[config.mk]
export PLATFORM = ihp-sg13g2
export DESIGN_NAME = uart_tx_arb
export DESIGN_NICKNAME = d
export VERILOG_FILES = /design/src/rtl/uart_pkg.sv /design/src/rtl/uart_tx_arb_rr_pick.sv /design/src/rtl/uart_tx_arb.sv
export SDC_FILE = /design/constraint.sdc
export NUM_CORES = 1
export LEC_CHECK = 0
export ABC_AREA = 1
export BUFFER_PORTS_ARGS = -buffer_cell sg13g2_buf_2
export CORE_AREA = 24 24 104 107
export CTS_BUF_LIST = sg13g2_buf_2
export DETAILED_ROUTE_END_ITERATION = 6
export DIE_AREA = 0 0 128 131
export PLACE_DENSITY = 0.73
export SYNTH_ARGS = -nofsm -noshare
export SYNTH_HDL_FRONTEND = slang
export SYNTH_SLANG_ARGS = --single-unit
[constraint.sdc]
create_clock -name i_clk -period 4.5 [get_ports i_clk]
set_input_delay 0.675 -clock i_clk [delete_from_list [all_inputs] [get_ports i_clk]]
set_output_delay 0.675 -clock i_clk [all_outputs]
set_load 0.005 [all_outputs]
[src/rtl/uart_pkg.sv]
// Shared definitions for the UART transmit arbiter and related peripherals.
//   arb_state       : arbiter FSM state encoding
//   UART_BYTE_W     : width of one transmit byte
//   HOLD_CYCLES_DEF : default mid-packet idle limit before a forced release
//   cnt_width()     : width of a saturating counter that must reach 'hold'
package uart_pkg;

    typedef enum logic [0:0] {
        ARB_IDLE   = 1'b0,
        ARB_LOCKED = 1'b1
    } arb_state;

    localparam int UART_BYTE_W     = 8;
    localparam int HOLD_CYCLES_DEF = 1024;

    // A hold limit of 0 disables the timeout; keep a 1-bit counter so the
    // logic still elaborates.
    function automatic int cnt_width(input int hold);
        return (hold == 0) ? 1 : $clog2(hold + 1);
    endfunction

endpackage

[src/rtl/uart_tx_arb_rr_pick.sv]
// rr_pick: combinational round-robin picker, reusable by any shared-peripheral
// arbiter.
//   i_req        : request vector, one bit per requester
//   i_last_grant : index of the previous owner; search starts one above it
//   o_grant      : winning index (0 when nothing is requested)
//   o_any        : at least one request is present
module rr_pick #(
    parameter int NREQ = 4,
    parameter int GW   = $clog2(NREQ)
) (
    input  logic [NREQ-1:0] i_req,
    input  logic [GW-1:0]   i_last_grant,
    output logic [GW-1:0]   o_grant,
    output logic            o_any
);

    logic [GW-1:0] w_idx;

    // Walk from the farthest candidate back to the nearest so the requester
    // closest after the last owner is the final (winning) assignment.
    always_comb begin
        o_grant = '0;
        w_idx   = '0;
        for (int off = NREQ; off >= 1; off--) begin
            w_idx = GW'((int'(i_last_grant) + off) % NREQ);
            if (i_req[w_idx]) begin
                o_grant = w_idx;
            end
        end
    end

    assign o_any = |i_req;

endmodule

[src/rtl/uart_tx_arb.sv]
// uart_tx_arb: packet-locked round-robin arbiter sharing one UART transmit
// byte stream among NREQ producers, with a one-entry registered output stage.
//
//   state      | meaning
//   -----------+-----------------------------------------------------------
//   ARB_IDLE   | no owner; pick the next requester round-robin
//   ARB_LOCKED | owner r_grant_id streams bytes until last byte or timeout
//
// Ports:
//   i_clk, i_rst_n           : clock, asynchronous active-low reset
//   i_req_valid/_data/_last  : per-requester byte offer (data at [8i+7:8i])
//   o_req_ready              : per-requester byte accepted this cycle
//   o_tx_valid/_data         : byte presented to the UART transmitter
//   i_tx_ready               : transmitter takes o_tx_data this cycle
//   o_grant_id               : current or most recent owner
//   o_busy                   : grant held
module uart_tx_arb
    import uart_pkg::*;
#(
    parameter int NREQ        = 4,
    parameter int HOLD_CYCLES = HOLD_CYCLES_DEF,
    parameter int GW          = $clog2(NREQ)
) (
    input  logic                        i_clk,
    input  logic                        i_rst_n,
    input  logic [NREQ-1:0]             i_req_valid,
    input  logic [NREQ*UART_BYTE_W-1:0] i_req_data,
    input  logic [NREQ-1:0]             i_req_last,
    output logic [NREQ-1:0]             o_req_ready,
    output logic                        o_tx_valid,
    output logic [UART_BYTE_W-1:0]      o_tx_data,
    input  logic                        i_tx_ready,
    output logic [GW-1:0]               o_grant_id,
    output logic                        o_busy
);

    localparam int             CNT_W    = cnt_width(HOLD_CYCLES);
    localparam logic [CNT_W-1:0] HOLD_VAL = CNT_W'(HOLD_CYCLES);

    arb_state                r_state;
    logic [GW-1:0]           r_grant_id;
    logic [GW-1:0]           r_last_grant;
    logic [CNT_W-1:0]        r_idle_cnt;
    logic                    r_tx_valid;
    logic [UART_BYTE_W-1:0]  r_tx_data;

    logic [GW-1:0]           w_pick;
    logic                    w_any;
    logic                    w_locked;
    logic                    w_slot_free;
    logic                    w_valid_g;
    logic                    w_last_g;
    logic [UART_BYTE_W-1:0]  w_data_g;
    logic                    w_accept;
    logic [CNT_W-1:0]        w_idle_next;
    logic                    w_expire;

    rr_pick #(
        .NREQ (NREQ),
        .GW   (GW)
    ) u_pick (
        .i_req        (i_req_valid),
        .i_last_grant (r_last_grant),
        .o_grant      (w_pick),
        .o_any        (w_any)
    );

    assign w_locked    = (r_state == ARB_LOCKED);
    // The output register can take a byte when empty or draining this cycle.
    assign w_slot_free = ~r_tx_valid | i_tx_ready;
    assign w_valid_g   = i_req_valid[r_grant_id];
    assign w_last_g    = i_req_last[r_grant_id];
    assign w_data_g    = i_req_data[r_grant_id*UART_BYTE_W +: UART_BYTE_W];
    assign w_accept    = w_locked & w_slot_free & w_valid_g;

    always_comb begin
        o_req_ready = '0;
        if (w_locked && w_slot_free) begin
            o_req_ready[r_grant_id] = 1'b1;
        end
    end

    // Idle counter only advances while the owner offers nothing; a stalled
    // owner blocked by backpressure is not counted as idle.
    always_comb begin
        w_idle_next = r_idle_cnt;
        if (w_accept) begin
            w_idle_next = '0;
        end else if (!w_valid_g && (r_idle_cnt != HOLD_VAL)) begin
            w_idle_next = r_idle_cnt + 1'b1;
        end
    end

    // An accepted byte clears the count, so a last byte arriving on the
    // would-be expiry cycle releases only through the last-byte path.
    assign w_expire = (HOLD_CYCLES != 0) && w_locked && !w_accept &&
                      (w_idle_next == HOLD_VAL);

    always_ff @(posedge i_clk or negedge i_rst_n) begin
        if (!i_rst_n) begin
            r_state      <= ARB_IDLE;
            r_grant_id   <= '0;
            r_last_grant <= GW'(NREQ - 1);
            r_idle_cnt   <= '0;
        end else begin
            case (r_state)
                ARB_IDLE: begin
                    r_idle_cnt <= '0;
                    if (w_any) begin
                        r_grant_id <= w_pick;
                        r_state    <= ARB_LOCKED;
                    end
                end
                ARB_LOCKED: begin
                    r_idle_cnt <= w_idle_next;
                    if ((w_accept && w_last_g) || w_expire) begin
                        r_last_grant <= r_grant_id;
                        r_state      <= ARB_IDLE;
                    end
                end
                default: begin
                    r_state <= ARB_IDLE;
                end
            endcase
        end
    end

    // Output stage runs independently of the FSM so a held byte drains
    // across a release.
    always_ff @(posedge i_clk or negedge i_rst_n) begin
        if (!i_rst_n) begin
            r_tx_valid <= 1'b0;
            r_tx_data  <= '0;
        end else if (w_accept) begin
            r_tx_valid <= 1'b1;
            r_tx_data  <= w_data_g;
        end else if (i_tx_ready) begin
            r_tx_valid <= 1'b0;
        end
    end

    assign o_tx_valid = r_tx_valid;
    assign o_tx_data  = r_tx_data;
    assign o_grant_id = r_grant_id;
    assign o_busy     = w_locked;

endmodule

Word level (Yosys, flattened, before mapping)
Cells that the tools add are included. Widths: inputs -> output; s select.

Add/sub/neg operators: 5. Bitwise logic cells: 5. Reductions and logical operators: 13. Mux-type cells: 27. Magnitude comparators: 6. Eq/ne operators: 2. Shift-type cells: 1.

Operators with widths (number): $shiftx 32x6->8 (1); $mux 11 (2); $pmux 11 s2 (1); $lt 2x3->1 const B (5); $bmux 1 s2 (6); $add 11x1->11 const B (1); $eq 11x11->1 const B (1); $mux 1 (11); $ne 11x11->1 const B (1); $mux 2 (4); $logic_and 1x1->1 (6); $add 2x1->2 const B (2); $add 2x2->2 const B (2); $mux 4 (1); $reduce_and 2->1 (2); $reduce_or 4->1 (1); $and 1x1->1 (2); $demux 1 s2 (1); $ge 2x1->1 const B (1); $logic_not 1->1 (2); $not 1->1 (2); $pmux 1 s2 (1); $reduce_bool 2->1 (1); $logic_or 1x1->1 (1); $or 1x1->1 (1).

Word-level logic and storage cells: 65. Input bits: 43. Output and inout port bits: 16. Bits in registers: 25.

Logic depth before layout (Yosys ltp)
Gate-level depths: netlist of the first run.

Depth after elaboration: 11. Gate-level depth with buffers: 18. Depth with buffers taken out: 18.

By module
Synthesis of the first run repeated with hierarchy kept, for this count alone.

Cell total of the unflattened synthesis: 209. Area total of the unflattened synthesis: 2853.4 um^2.

By module, submodules not included: uart_tx_arb (cells each 173, area an instance 2532.2 um^2, times used 1, sequential area each 1224.7 um^2); rr_pick (cells each 36, area an instance 321.1 um^2, times used 1, sequential area each 0.0 um^2).

Least setup slack after synthesis of the first run
Ideal clock, no wire load.

Path type: input-to-reg. Start point: input i_req_valid[3]. End point: register r_last_grant[0]. Buffers on the path: 0. Path slack: 2.475 ns. Arrival time: 1.907 ns. Setup time: 0.118 ns. Stages on the path: 13. Data required time: 4.382 ns. Path through: nand3_1 -> nand2_1 -> nor2_2 -> nand4_1 -> nor2_2 -> nand4_1 -> nor3_2 -> xnor2_1 -> nor2b_1 -> nand3_1 -> nand2_2 -> nand2_1 -> nand2_1.

Cells in the longest elaborated chain, start to end: 10. Elaborated cells between the ends (all ways): 14. Those cells by class: eq/ne: 1; mux: 4; bitwise: 1; reduce/logical: 8.

RTL lines: start, declared (line uart_tx_arb.sv:26) `input logic [NREQ-1:0] i_req_valid,`; $bmux 1 s2 (*) (line uart_tx_arb.sv:71) `assign w_valid_g = i_req_valid[r_grant_id];`; $mux 1 (implied by the code) (*) (line uart_tx_arb.sv:71); $logic_not 1->1 (line uart_tx_arb.sv:89) `end else if (!w_valid_g && (r_idle_cnt != HOLD_VAL)) begin`; $logic_and 1x1->1 (line uart_tx_arb.sv:89); $mux 11 (line uart_tx_arb.sv:89); $mux 11 (line uart_tx_arb.sv:87) `if (w_accept) begin`; $eq 11x11->1 (line uart_tx_arb.sv:97) `(w_idle_next == HOLD_VAL);`; $logic_and 1x1->1 (line uart_tx_arb.sv:96) `assign w_expire = (HOLD_CYCLES != 0) && w_locked && !w_accept &&`; $logic_or 1x1->1 (*) (line uart_tx_arb.sv:116) `if ((w_accept && w_last_g) || w_expire) begin`; $reduce_and 2->1 (no line) (*); end signal, assigned (line uart_tx_arb.sv:103) `r_last_grant <= GW'(NREQ - 1);`; end signal, assigned (line uart_tx_arb.sv:117) `r_last_grant <= r_grant_id;`; end, declared (line uart_tx_arb.sv:42) `logic [GW-1:0] r_last_grant;`.

Every way passes the cells marked *; elsewhere a longest branch is shown, timed or not. The select of a mux whose other input is x is not followed. A chain may end at the register's enable or synchronous reset.

Final worst setup path of the first run
Start point: input i_tx_ready. End point: register r_last_grant[0].

Cells in the longest elaborated chain, start to end: 8. Elaborated cells between the ends (all ways): 11. Those cells by class: eq/ne: 1; mux: 1; bitwise: 3; reduce/logical: 6.

RTL lines: start, declared (line uart_tx_arb.sv:32) `input logic i_tx_ready,`; $or 1x1->1 (*) (line uart_tx_arb.sv:70) `assign w_slot_free = ~r_tx_valid | i_tx_ready;`; $and 1x1->1 (*) (2 in a row) (line uart_tx_arb.sv:74) `assign w_accept = w_locked & w_slot_free & w_valid_g;`; $mux 11 / $logic_not 1->1 (equally long branches) (line uart_tx_arb.sv:87, uart_tx_arb.sv:96); $eq 11x11->1 / $logic_and 1x1->1 (equally long branches) (line uart_tx_arb.sv:97, uart_tx_arb.sv:96); $logic_and 1x1->1 (line uart_tx_arb.sv:96); $logic_or 1x1->1 (*) (line uart_tx_arb.sv:116); $reduce_and 2->1 (no line) (*).

Every way passes the cells marked *; elsewhere a longest branch is shown, timed or not.

==> results.md, run 1 <==
- Placed Instances: 269
- Total clock sinks: 25
- Half-perimeter wire length after placement: roughly 5.6 mm
- Pins over their fanout limit: 0
- Kind of cell adding the most delay to the critical path: simple AND/OR/NAND/NOR gates
- Setup crit start: i_tx_ready
- Reg2reg end: r_last_grant[0]
- Critical path buffer and inverter count: 2
- Setup Buffers After CTS: 0
- Max-cap violations: 0
- CP max stage delay: 220 ps
- Clock root cell: sg13g2_buf_2
- CP required: roughly 4600 ps
- Post-synthesis register bit count: 25
- Routed len/inst: roughly 24 um
- Pwr Density: around 260 mW/mm^2
- Post-CTS Hold Buffers: 0
- Worst clock skew: 7.38 ps
- Synthesized instance count: around 200
- Die ar.: around 0.017 sq mm
- DRT Wirelength: ~6.6 mm
- Count of placed standard cells in the final layout, fillers left out: 277
- Achievable clock frequency: between 400 and 500 MHz
- Number of tap instances: 0
- Reg2reg setup slack: between 2000 and 3000 ps
- Sum of overflow across all layers after global routing: 0
- Die outline width: approximately 130 um
- Count of standard-cell rows: 21
- Area of the mapped netlist: between 0.002 and 0.003 sq mm
- Distinct cells, synth: 23
- Post-route setup slack: ~2300 ps
- Post-CTS clock slew at the launch and capture registers of the worst setup and hold paths: 70 ps
- Hold WS: 320 ps
- Total track usage: between 5 and 6%
- Nets: 319
- Minimum setup slack after placement: about 2100 ps
- Kind of capture point of the worst setup path: flop
- Via density per instance: 5.77
- Sequential area share after synthesis: a little over two fifths
- Crit share post-route: 48.7%
- Maximum buffer depth of the clock tree: 2
- Worst reg2reg path depth: 14
- Number of endpoints failing setup at the final stage: 0
- Start of the worst register-to-register path: o_grant_id[0]
- H-tree depth: 2
- Sum Neg Setup Slack: 0 ps
- Top fanout value on the critical path: 8
- Port bufs: 58
- RSZ-0062 raised after global routing: no
- Worst Setup Start Kind: input port
- Worst slew margin relative to its limit: 90.3%
- Effective utilization at floorplan: about 44%
- Antenna diode instance count: 0
- Final RePlAce weighted congestion: 0.559
- Number of DRC violations after detailed-routing iteration 0: 109
- Inserted Clock Buffers: 5
- Share of layout cells above drive strength 1: roughly 26%
- Static Leakage: slightly below 0.2 uW
- Height of the chip: roughly 130 um
- Status: complete, no violations
- CP Cell Sequence: buf_2 > o21ai_1 > or2_1 > buf_1 > nand2_2 > nor2_1 > nand2_1 > nor2b_1 > nand3_1 > nor2b_1 > nand3_1 > nor2b_1 > nand3_1 > nand2_2 > nand2_1 > nand2_1
- Via count of the first global-routing pass: 1549
- Clock latency of the later-clocked register in the worst-skew pair: 200 ps
- Total of warnings raised by yosys: 1
- Final Hold Vio Count: 0
- Number of cells on the worst hold path: 1
- Clock tree from TritonCTS: built
- Data arrival time of the critical path: between 2000 and 2500 ps
- Area growth from synthesis to final layout: 22.9%
- Worst hold path class: reg2reg
- Routed vias: 1597
- Mean instance size in the synthesized netlist: between 10 and 15 sq um
- First-pass GRT wire length: roughly 10 mm
- Min-Delay Endpoint: o_tx_data[6]
- Crit Path Class: in2reg
- Resized Gates After CTS: 0
- Beginning of the worst hold path: o_tx_data[6]
- Min cycle time layout: between 2000 and 2500 ps
- Post-route ant nets: 0
- Measured slew at the worst slew-check pin: between 200 and 250 ps
- Critical Path Slowest Stage Cell: sg13g2_o21ai_1
- Slew Limit Fails: 0
- Num ports: 59
- Maximum number of pins on one net before global-route repair: 9
- Number of DRC violations after detailed routing: 0
- Synthesized Nets: roughly 250
- Antenna violations before repair: 0
- First-pass DRT Iterations: 4
- Area of the core region: 0.00633 sq mm
- Maximum ir drop on the vdd rail: 2.18 mV
## cell type report
type / count / area, sq um
clock buffer: 5 / 45.4
clock inverter: 3 / 16.3
fill: 372 / 2900
inverter: 18 / 105
multi-input combinational: 157 / 1430
sequential: 25 / 1220
timing repair buffer: 69 / 606
## cell usage after synthesis
cell / count / area (sq um)
sg13g2_a21o_1: 10 / 127
sg13g2_a21oi_1: 15 / 136
sg13g2_a22oi_1: 18 / 195
sg13g2_buf_1: 4 / 29.0
sg13g2_dfrbpq_1: 25 / 1220
sg13g2_inv_1: 16 / 87.1
sg13g2_inv_2: 1 / 7.26
sg13g2_inv_4: 1 / 10.9
sg13g2_nand2_1: 31 / 225
sg13g2_nand2_2: 3 / 32.7
sg13g2_nand2b_1: 5 / 45.4
sg13g2_nand3_1: 16 / 145
sg13g2_nand3b_1: 2 / 25.4
sg13g2_nand4_1: 4 / 43.5
sg13g2_nor2_1: 29 / 210
sg13g2_nor2_2: 2 / 21.8
sg13g2_nor2b_1: 7 / 63.5
sg13g2_nor3_1: 2 / 18.1
sg13g2_nor3_2: 1 / 16.3
sg13g2_o21ai_1: 8 / 72.6
sg13g2_or2_1: 1 / 9.07
sg13g2_xnor2_1: 1 / 14.5
sg13g2_xor2_1: 2 / 29.0
## kinds of logic (layout without fill, tap and decap cells)
| family | after synthesis | count (layout) | synth area share [%] |
|---|---|---|---|
| simple gates | 103 | 103 | 30.7 |
| flops | 25 | 25 | 43.9 |
| xor+xnor | 3 | 3 | 1.56 |
| buf+inv | 22 | 95 | 4.81 |
| compound gates | 51 | 51 | 19.0 |
## how the worst max path moves through the flow
| stage | slack [ps] | to | cells past startpoint |
|---|---|---|---|
| 3_5_place_dp | 2090 | r_last_grant[0] | 14 |
| 6_report | 2310 | r_last_grant[0] | 16 |
| 3_3_place_gp | 2160 | r_last_grant[0] | 14 |
| 5_1_grt | 2140 | r_last_grant[0] | 14 |
| 2_1_floorplan | 2480 | r_last_grant[0] | 13 |
| 4_1_cts | 2310 | r_last_grant[0] | 14 |
## registers in the layout, summed over array words and instances (netlist names)
name	flops
o_tx_valid	1
r_idle_cnt	11
r_last_grant	2
o_busy	1
o_tx_data	8
o_grant_id	2
## per-stage QoR
| stage | total power (uW) | utilization (%) | area, sq um |
|---|---|---|---|
| detailed placement | 814 | 53.2 | 3370 |
| global placement | 807 | 53.2 | 3370 |
| finish | 878 | 54.2 | 3430 |
| CTS | 883 | 54.2 | 3430 |
| floorplan | 676 | - | 2790 |
| global route | 947 | 54.2 | 3430 |
## layout by cell type, fill, tap and decap left out
master           instances
sg13g2_a21o_1           10
sg13g2_a21oi_1          15
sg13g2_a22oi_1          18
sg13g2_buf_1            11
sg13g2_buf_2            63
sg13g2_dfrbpq_1         25
sg13g2_inv_1            19
sg13g2_inv_2             1
sg13g2_inv_4             1
sg13g2_nand2_1          31
sg13g2_nand2_2           3
sg13g2_nand2b_1          5
sg13g2_nand3_1          16
sg13g2_nand3b_1          2
sg13g2_nand4_1           4
sg13g2_nor2_1           29
sg13g2_nor2_2            2
sg13g2_nor2b_1           7
sg13g2_nor3_1            2
sg13g2_nor3_2            1
sg13g2_o21ai_1           8
sg13g2_or2_1             1
sg13g2_xnor2_1           1
sg13g2_xor2_1            2
## power breakdown
| group | internal (uW) | switching (uW) |
|---|---|---|
| registers | 395 | 38.1 |
| logic | 164 | 212 |
| clock network | 24.3 | 44.3 |
| total | 584 | 295 |
## per-layer routing
| metal | track usage, % | up-vias | wire [um] |
|---|---|---|---|
| Metal1 | - | 861 | - |
| Metal2 | 14.0 | 714 | 3810 |
| Metal4 | 0 | 0 | 96 |
| Metal3 | 7.84 | 22 | 2680 |
| Metal5 | 0 | - | 0 |
## worst register-to-register path, stage by stage (launching register included)
cell and delay [ps]:
sg13g2_dfrbpq_1 280, sg13g2_nor2_1 110, sg13g2_nand2_1 60, sg13g2_nand2_2 50
sg13g2_nor2_2 110, sg13g2_nand4_1 220, sg13g2_nor2_2 100, sg13g2_nand4_1 180
sg13g2_nor3_2 170, sg13g2_xnor2_1 150, sg13g2_nor2b_1 130, sg13g2_nand3_1 160
sg13g2_nand2_2 60, sg13g2_nand2_1 70, sg13g2_nand2_1 50
Note: power is estimated with default switching activity, not from simulation.
==> run 2, diff against run 1 <==
ABC_AREA = 0   (was 1)
PLACE_DENSITY = 0.72   (was 0.73)
clock period = 2.05 ns   (was 4.5 ns; I/O delays follow)
==> results.md, run 2 <==
- Worst reg2reg path depth: 5 (was 14)
- Half-perimeter wire length after placement: 5.02 mm (was 5.56 mm)
- Placed Instances: 205 (was 269)
- Status: complete, no violations (unchanged)
- Via density per instance: 6.01 (was 5.77)
- Total track usage: 4.74% (was 5.31%)
- Via count of the first global-routing pass: 1318 (was 1549)
- Distinct cells, synth: 27 (was 23)
- Pins over their fanout limit: 0 (unchanged)
- Post-route ant nets: 0 (unchanged)
- Commonest cells in the netlist: 25 x sg13g2_dfrbpq_1, 18 x sg13g2_nor2_1, 10 x sg13g2_mux4_1, 10 x sg13g2_nand2_1 (was 31 x sg13g2_nand2_1, 29 x sg13g2_nor2_1, 25 x sg13g2_dfrbpq_1)
- Min cycle time layout: about 1700 ps
- Maximum ir drop on the vdd rail: 2.98 mV (was 2.18 mV)
- Effective utilization at floorplan: 43.3% (was 44.1%)
- Final RePlAce weighted congestion: 0.595 (was 0.559)
- Clock latency of the later-clocked register in the worst-skew pair: 200 ps (about the same)
- RSZ-0062 raised after global routing: no (unchanged)
- CP required: 1740 ps (was 4580 ps)
- Data arrival time of the critical path: 1360 ps (was 2270 ps)
- Cell types with the largest area share after synthesis: sg13g2_dfrbpq_1 45%, sg13g2_mux4_1 14%, sg13g2_mux2_1 5.3% (was sg13g2_dfrbpq_1 44%, sg13g2_nand2_1 8.1%, sg13g2_nor2_1 7.5%)
- Slew Limit Fails: 0 (unchanged)
- Achievable clock frequency: between 500 and 600 MHz
- Die outline width: 128 um (unchanged)
- Measured slew at the worst slew-check pin: 335 ps (was 244 ps)
- Setup Buffers After CTS: 0 (unchanged)
- Largest register by flop count: r_idle_cnt (unchanged)
- Most frequent cells in the layout: 63 x sg13g2_buf_2, 25 x sg13g2_dfrbpq_1, 18 x sg13g2_nor2_1 (was 63 x sg13g2_buf_2, 31 x sg13g2_nand2_1, 29 x sg13g2_nor2_1, 25 x sg13g2_dfrbpq_1, 19 x sg13g2_inv_1)
- Number of tap instances: 0 (unchanged)
- Crit share post-route: 81.3%
- Resized Gates After CTS: 0 (unchanged)
- Total clock sinks: 25 (unchanged)
- Port bufs: 58 (unchanged)
- H-tree depth: 2 (unchanged)
- Metal3 WL: 3.10 mm (was 2.68 mm)
- Detailed-routing wirelength on Metal2: 2.71 mm (was 3.81 mm)
- Die ar.: 0.0168 sq mm (unchanged)
- Detail Route Metal4 WL: 133 um (was 96 um)
- Antenna diode instance count: 0 (unchanged)
- Worst clock skew: 5.06 ps (was 7.38 ps)
- Antenna violations before repair: 0 (unchanged)
- Maximum number of pins on one net before global-route repair: 9 (unchanged)
- First-pass GRT wire length: 8.76 mm (was 10.1 mm)
- Synth area leader: sg13g2_dfrbpq_1 (unchanged)
- Critical Path Slowest Stage Cell: sg13g2_buf_1 (was sg13g2_o21ai_1)
- Count of standard-cell rows: 21 (unchanged)
- Max-cap violations: 0 (unchanged)
- Largest register FFs: 11 (unchanged)
- Clock tree from TritonCTS: built (unchanged)
- Mean instance size in the synthesized netlist: 18.9 sq um (was 13.7 sq um)
- Worst hold path class: in2async (was reg2reg)
- Sum Neg Setup Slack: 0 ps (unchanged)
- CP max stage delay: 310 ps (was 220 ps)
- Pwr Density: 558 mW/mm^2 (was 256 mW/mm^2)
- Number of DRC violations after detailed routing: 0 (unchanged)
- Area growth from synthesis to final layout: 20.9% (was 22.9%)
- Num ports: 59 (unchanged)
- Top cell by count, worst path: sg13g2_buf_1
- DRT Wirelength: 5.94 mm (was 6.59 mm)
- Routed len/inst: 27.9 um (was 23.8 um)
- Sum of overflow across all layers after global routing: 0 (unchanged)
- Top fanout value on the critical path: 8 (unchanged)
- CP Cell Sequence: buf_1 > buf_1 > nand3_1 > nor2_1 > buf_2 (was buf_2 > o21ai_1 > or2_1 > buf_1 > nand2_2 > nor2_1 > nand2_1 > nor2b_1 > nand3_1 > nor2b_1 > nand3_1 > nor2b_1 > nand3_1 > nand2_2 > nand2_1 > nand2_1)
- Sequential area share after synthesis: 44.7% (was 43.9%)
- Maximum buffer depth of the clock tree: 2 (unchanged)
- Post-synthesis register bit count: 25 (unchanged)
- Most instantiated library cell after synthesis: sg13g2_dfrbpq_1 (was sg13g2_nand2_1)
- Hold WS: 328 ps (was 320 ps)
- Height of the chip: 131 um (unchanged)
- Routed vias: 1281 (was 1597)
- Area of the core region: 0.00633 sq mm (unchanged)
- Share of layout cells above drive strength 1: 30.5% (was 25.6%)
- Kind of capture point of the worst setup path: output pin (was flop)
- Reg2reg setup slack: 710 ps (was 2500 ps)
- Count of placed standard cells in the final layout, fillers left out: 213 (was 277)
- Top FF cell, synth: sg13g2_dfrbpq_1 (unchanged)
- First-pass DRT Iterations: 4 (unchanged)
- Post-CTS clock slew at the launch and capture registers of the worst setup and hold paths: 70 ps (about the same)
- Static Leakage: 0.206 uW (was 0.197 uW)
- Number of DRC violations after detailed-routing iteration 0: 58 (was 109)
- Nets: 255 (was 319)
- Synthesized instance count: 145 (was 204)
- Worst slew margin relative to its limit: 86.7% (was 90.3%)
- Commonest non-fill, non-tap cell in the layout: sg13g2_buf_2 (unchanged)
- Worst Setup Start Kind: flop (was input port)
- Crit Path Class: reg2out (was in2reg)
- Post-CTS Hold Buffers: 0 (unchanged)
- Share of the core filled with cells in the final layout: 52.4% (was 54.2%)
- Clock root cell: sg13g2_buf_2 (unchanged)
- Number of endpoints failing setup at the final stage: 0 (unchanged)
- Total of warnings raised by yosys: 1 (unchanged)
- Top cell type's share of synthesized area: 44.7% (was 43.9%)
- Final Hold Vio Count: 0 (unchanged)
- Synthesized Nets: 188 (was 247)
- Inserted Clock Buffers: 5 (unchanged)
- Area of the mapped netlist: 0.00274 sq mm (was 0.00279 sq mm)
run 2: cell count changes after synthesis, moves of 4 or more:
cell / previous run / this run
sg13g2_xor2_1: 2 / 6
sg13g2_a21oi_1: 15 / 5
sg13g2_mux2_1: 0 / 8
sg13g2_nor2b_1: 7 / 2
sg13g2_nand3_1: 16 / 8
sg13g2_a22oi_1: 18 / 4
sg13g2_inv_1: 16 / 7
sg13g2_a21o_1: 10 / 0
sg13g2_nor2_1: 29 / 18
sg13g2_mux4_1: 0 / 10
sg13g2_nand2_1: 31 / 10
run 2: cells by family (layout without fill, tap and decap cells):
group	after synthesis	count (layout)	synth area share (%)
simple gates	59	59	19.3
flops	25	25	44.7
compound gates	18	18	6.82
mux	18	18	19.2
buf+inv	15	83	4.64
xor+xnor	10	10	5.30
run 2: final cells by class:
| cell class | count | area [sq um] |
|---|---|---|
| Sequential cell | 25 | 1220 |
| Inverter | 7 | 38.1 |
| Clock buffer | 5 | 45.4 |
| Clock inverter | 3 | 16.3 |
| Fill cell | 362 | 3010 |
| Timing Repair Buffer | 68 | 599 |
| Multi-Input combinational cell | 105 | 1390 |
run 2: routing by layer:
metal / track usage [%] / vias to the layer above / share of wire, %
Metal5: 0 / - / 0
Metal4: 0 / 0 / 2.2
Metal3: 8.46 / 26 / 52
Metal2: 10.7 / 569 / 46
Metal1: - / 686 / -
run 2: power by group:
group	switching, uW	total (uW)	internal (uW)
clock	99.1	153	53.4
sequential	76.4	930	854
combinational	341	765	424
run 2: worst max-delay path, delay by kind of cell (launching register included):
family	cells	cell delay, ps
buffers and inverters	3	670
flip-flops	1	230
AND/OR/NAND/NOR	2	270
run 2: path summary, 6_finish.rpt:
| path | startpoint | to |
|---|---|---|
| worst max-delay path | o_grant_id[1] | o_req_ready[2] |
| worst min-delay path | i_rst_n | r_idle_cnt[2] |
| worst max register to register | o_grant_id[0] | r_last_grant[1] |
| worst min register to register | r_idle_cnt[10] | r_idle_cnt[10] |
| max in group asynchronous | i_rst_n | o_tx_data[1] |
| min in group i_clk | r_idle_cnt[10] | r_idle_cnt[10] |
run 2: stage by stage:
stage / cell area, sq um / power [uW] / worst slack [ps]
detailed placement: 3250 / 1710 / 612
CTS: 3310 / 1860 / 366
global placement: 3250 / 1700 / 637
global route: 3310 / 1950 / 246
floorplan: 2740 / 1470 / 862
finish: 3310 / 1850 / 383
==> run 3, diff against run 2 <==
PLACE_DENSITY = 0.75   (was 0.72)
clock period = 1.5 ns   (was 2.05 ns; I/O delays follow)
==> results.md, run 3 (synthesized netlist as in run 2, its figures left out) <==
- Sum of overflow across all layers after global routing: 0 (unchanged)
- Maximum buffer depth of the clock tree: 2 (unchanged)
- CP Cell Sequence: buf_2 > buf_2 > nand3_1 > nor2_1 > buf_2 (was buf_1 > buf_1 > nand3_1 > nor2_1 > buf_2)
- Static Leakage: 0.209 uW (was 0.206 uW)
- CP required: 1270 ps (was 1740 ps)
- Measured slew at the worst slew-check pin: 374 ps (was 335 ps)
- Die ar.: 0.0168 sq mm (unchanged)
- Clock root cell: sg13g2_buf_2 (unchanged)
- Area of the core region: 0.00633 sq mm (unchanged)
- Top fanout value on the critical path: 8 (unchanged)
- Inserted Clock Buffers: 5 (unchanged)
- Total clock sinks: 25 (unchanged)
- Cell area after layout: 0.00334 sq mm (was 0.00331 sq mm)
- Achievable clock frequency: between 700 and 800 MHz
- Largest register by flop count: r_idle_cnt (unchanged)
- Post-route setup slack: 161 ps (was 383 ps)
- Num ports: 59 (unchanged)
- Number of tap instances: 0 (unchanged)
- H-tree depth: 2 (unchanged)
- Most frequent cells in the layout: 66 x sg13g2_buf_2, 25 x sg13g2_dfrbpq_1, 18 x sg13g2_nor2_1 (was 63 x sg13g2_buf_2, 25 x sg13g2_dfrbpq_1, 18 x sg13g2_nor2_1)
- Maximum ir drop on the vdd rail: 4.39 mV (was 2.98 mV)
- Reg2reg setup slack: 200 ps (was 710 ps)
- Critical Path Slowest Stage Cell: sg13g2_dfrbpq_1 (was sg13g2_buf_1)
- Worst hold path class: in2async (unchanged)
- Final RePlAce weighted congestion: 0.610 (was 0.595)
- Crit share post-route: just under 90%
- Post-route ant nets: 0 (unchanged)
- First-pass DRT Iterations: 4 (unchanged)
- Start of the worst register-to-register path: o_grant_id[1] (was o_grant_id[0])
- Half-perimeter wire length after placement: 5.10 mm (was 5.02 mm)
- Setup Buffers After CTS: 0 (unchanged)
- Largest register FFs: 11 (unchanged)
- Maximum number of pins on one net before global-route repair: 9 (unchanged)
- Worst clock skew: 5.18 ps (was 5.06 ps)
- Pwr Density: 761 mW/mm^2 (was 558 mW/mm^2)
- Post-CTS clock slew at the launch and capture registers of the worst setup and hold paths: 80 ps (was 70 ps)
- RSZ-0062 raised after global routing: no (unchanged)
- Routed len/inst: 28.0 um (was 27.9 um)
- Sum Neg Setup Slack: 0 ps (unchanged)
- First-pass GRT wire length: 8.84 mm (was 8.76 mm)
- DRT Wirelength: 6.04 mm (was 5.94 mm)
- Via count of the first global-routing pass: 1349 (was 1318)
- Via density per instance: 6.04 (was 6.01)
- Final Hold Vio Count: 0 (unchanged)
- Effective utilization at floorplan: 43.3% (unchanged)
- Antenna diode instance count: 0 (unchanged)
- Kind of capture point of the worst setup path: output pin (unchanged)
- Share of the core filled with cells in the final layout: 52.8% (was 52.4%)
- Count of standard-cell rows: 21 (unchanged)
- Commonest non-fill, non-tap cell in the layout: sg13g2_buf_2 (unchanged)
- Instance area at placement: 0.00327 sq mm (was 0.00325 sq mm)
- Worst Setup Start Kind: flop (unchanged)
- Pins over their fanout limit: 0 (unchanged)
- Crit Path Class: reg2out (unchanged)
- Port bufs: 58 (unchanged)
- Data arrival time of the critical path: 1110 ps (was 1360 ps)
- Tot Pwr: 2540 uW (was 1850 uW)
- Area growth from synthesis to final layout: 21.9% (was 20.9%)
- Status: complete, no violations (unchanged)
- Clock latency of the later-clocked register in the worst-skew pair: 210 ps (was 200 ps)
- Share of layout cells above drive strength 1: 31.5% (was 30.5%)
- Kind of cell adding the most delay to the critical path: buffers and inverters (unchanged)
- Slew Limit Fails: 0 (unchanged)
- Critical path buffer and inverter count: 3 (unchanged)
- Clock tree from TritonCTS: built (unchanged)
- Top cell by count, worst path: sg13g2_buf_2 (was sg13g2_buf_1)
- Routed vias: 1304 (was 1281)
- Number of DRC violations after detailed-routing iteration 0: 79 (was 58)
- Min cycle time layout: 1340 ps
- Worst reg2reg path depth: 5 (unchanged)
- CP max stage delay: 230 ps (was 310 ps)
- Height of the chip: 131 um (unchanged)
- Minimum setup slack after placement: 154 ps (was 612 ps)
- Number of DRC violations after detailed routing: 0 (unchanged)
- Die outline width: 128 um (unchanged)
- Max-cap violations: 0 (unchanged)
- Nets: 258 (was 255)
- Reg2reg end: r_last_grant[0] (was r_last_grant[1])
- Antenna violations before repair: 0 (unchanged)
- Worst slew margin relative to its limit: 85.1% (was 86.7%)
- Total track usage: 4.70% (was 4.74%)
- Number of endpoints failing setup at the final stage: 0 (unchanged)
-- run 3: cell count changes in the layout (fill, tap and decap cells not counted), sizes merged --
cell  before  now
buf       73   76
-- run 3: timing repair --
item	in CTS	in global routing
hold endpoints to repair	0	0
setup endpoints to repair	2	2
resized for setup	1	1
hold buffers	0	0
gates cloned	0	0
pin swaps	0	0
-- run 3: power breakdown --
part           internal [uW]  switching (uW)
combinational            592             477
sequential              1170            90.8
clock                   73.0             141
-- run 3: through the flow --
step                hold slack, ps  std cells
finish                         257        216
floorplan                      298        145
CTS                            261        216
global placement               308        208
detailed placement             311        208
global route                   254        216
-- run 3: worst max path at each step --
stage | start | end | slack (ps) | depth (start not counted)
6_report | o_grant_id[1] | o_req_ready[2] | 160 | 5
3_5_place_dp | i_req_valid[3] | r_idle_cnt[3] | 150 | 7
3_3_place_gp | i_req_valid[3] | r_idle_cnt[1] | 170 | 7
5_1_grt | o_grant_id[1] | o_req_ready[2] | 50 | 5
4_1_cts | o_grant_id[1] | o_req_ready[2] | 50 | 5
2_1_floorplan | o_grant_id[1] | r_last_grant[0] | 310 | 6
-- run 3: layer usage --
layer	part of all wire (%)	global-route usage [%]	wire length (um)
Metal2	48	10.5	2890
Metal3	51	8.50	3100
Metal4	0.98	0	59
Metal5	0	0	0
-- run 3: worst register-to-register path, delay by kind of cell (launching register included) --
kind               cells  stage delay [ps]
AOI/OAI and AO/OA      2              210
DFF                    1              230
muxes                  1              320
and+or+nand+nor        2              410
-- run 3: layout make-up --
class	count	area [sq um]
clock inverter	3	16.3
clock buffer	5	45.4
timing repair buffer	71	626
sequential	25	1220
inverter	7	38.1
fill	340	2990
multi-input combinational	105	1390
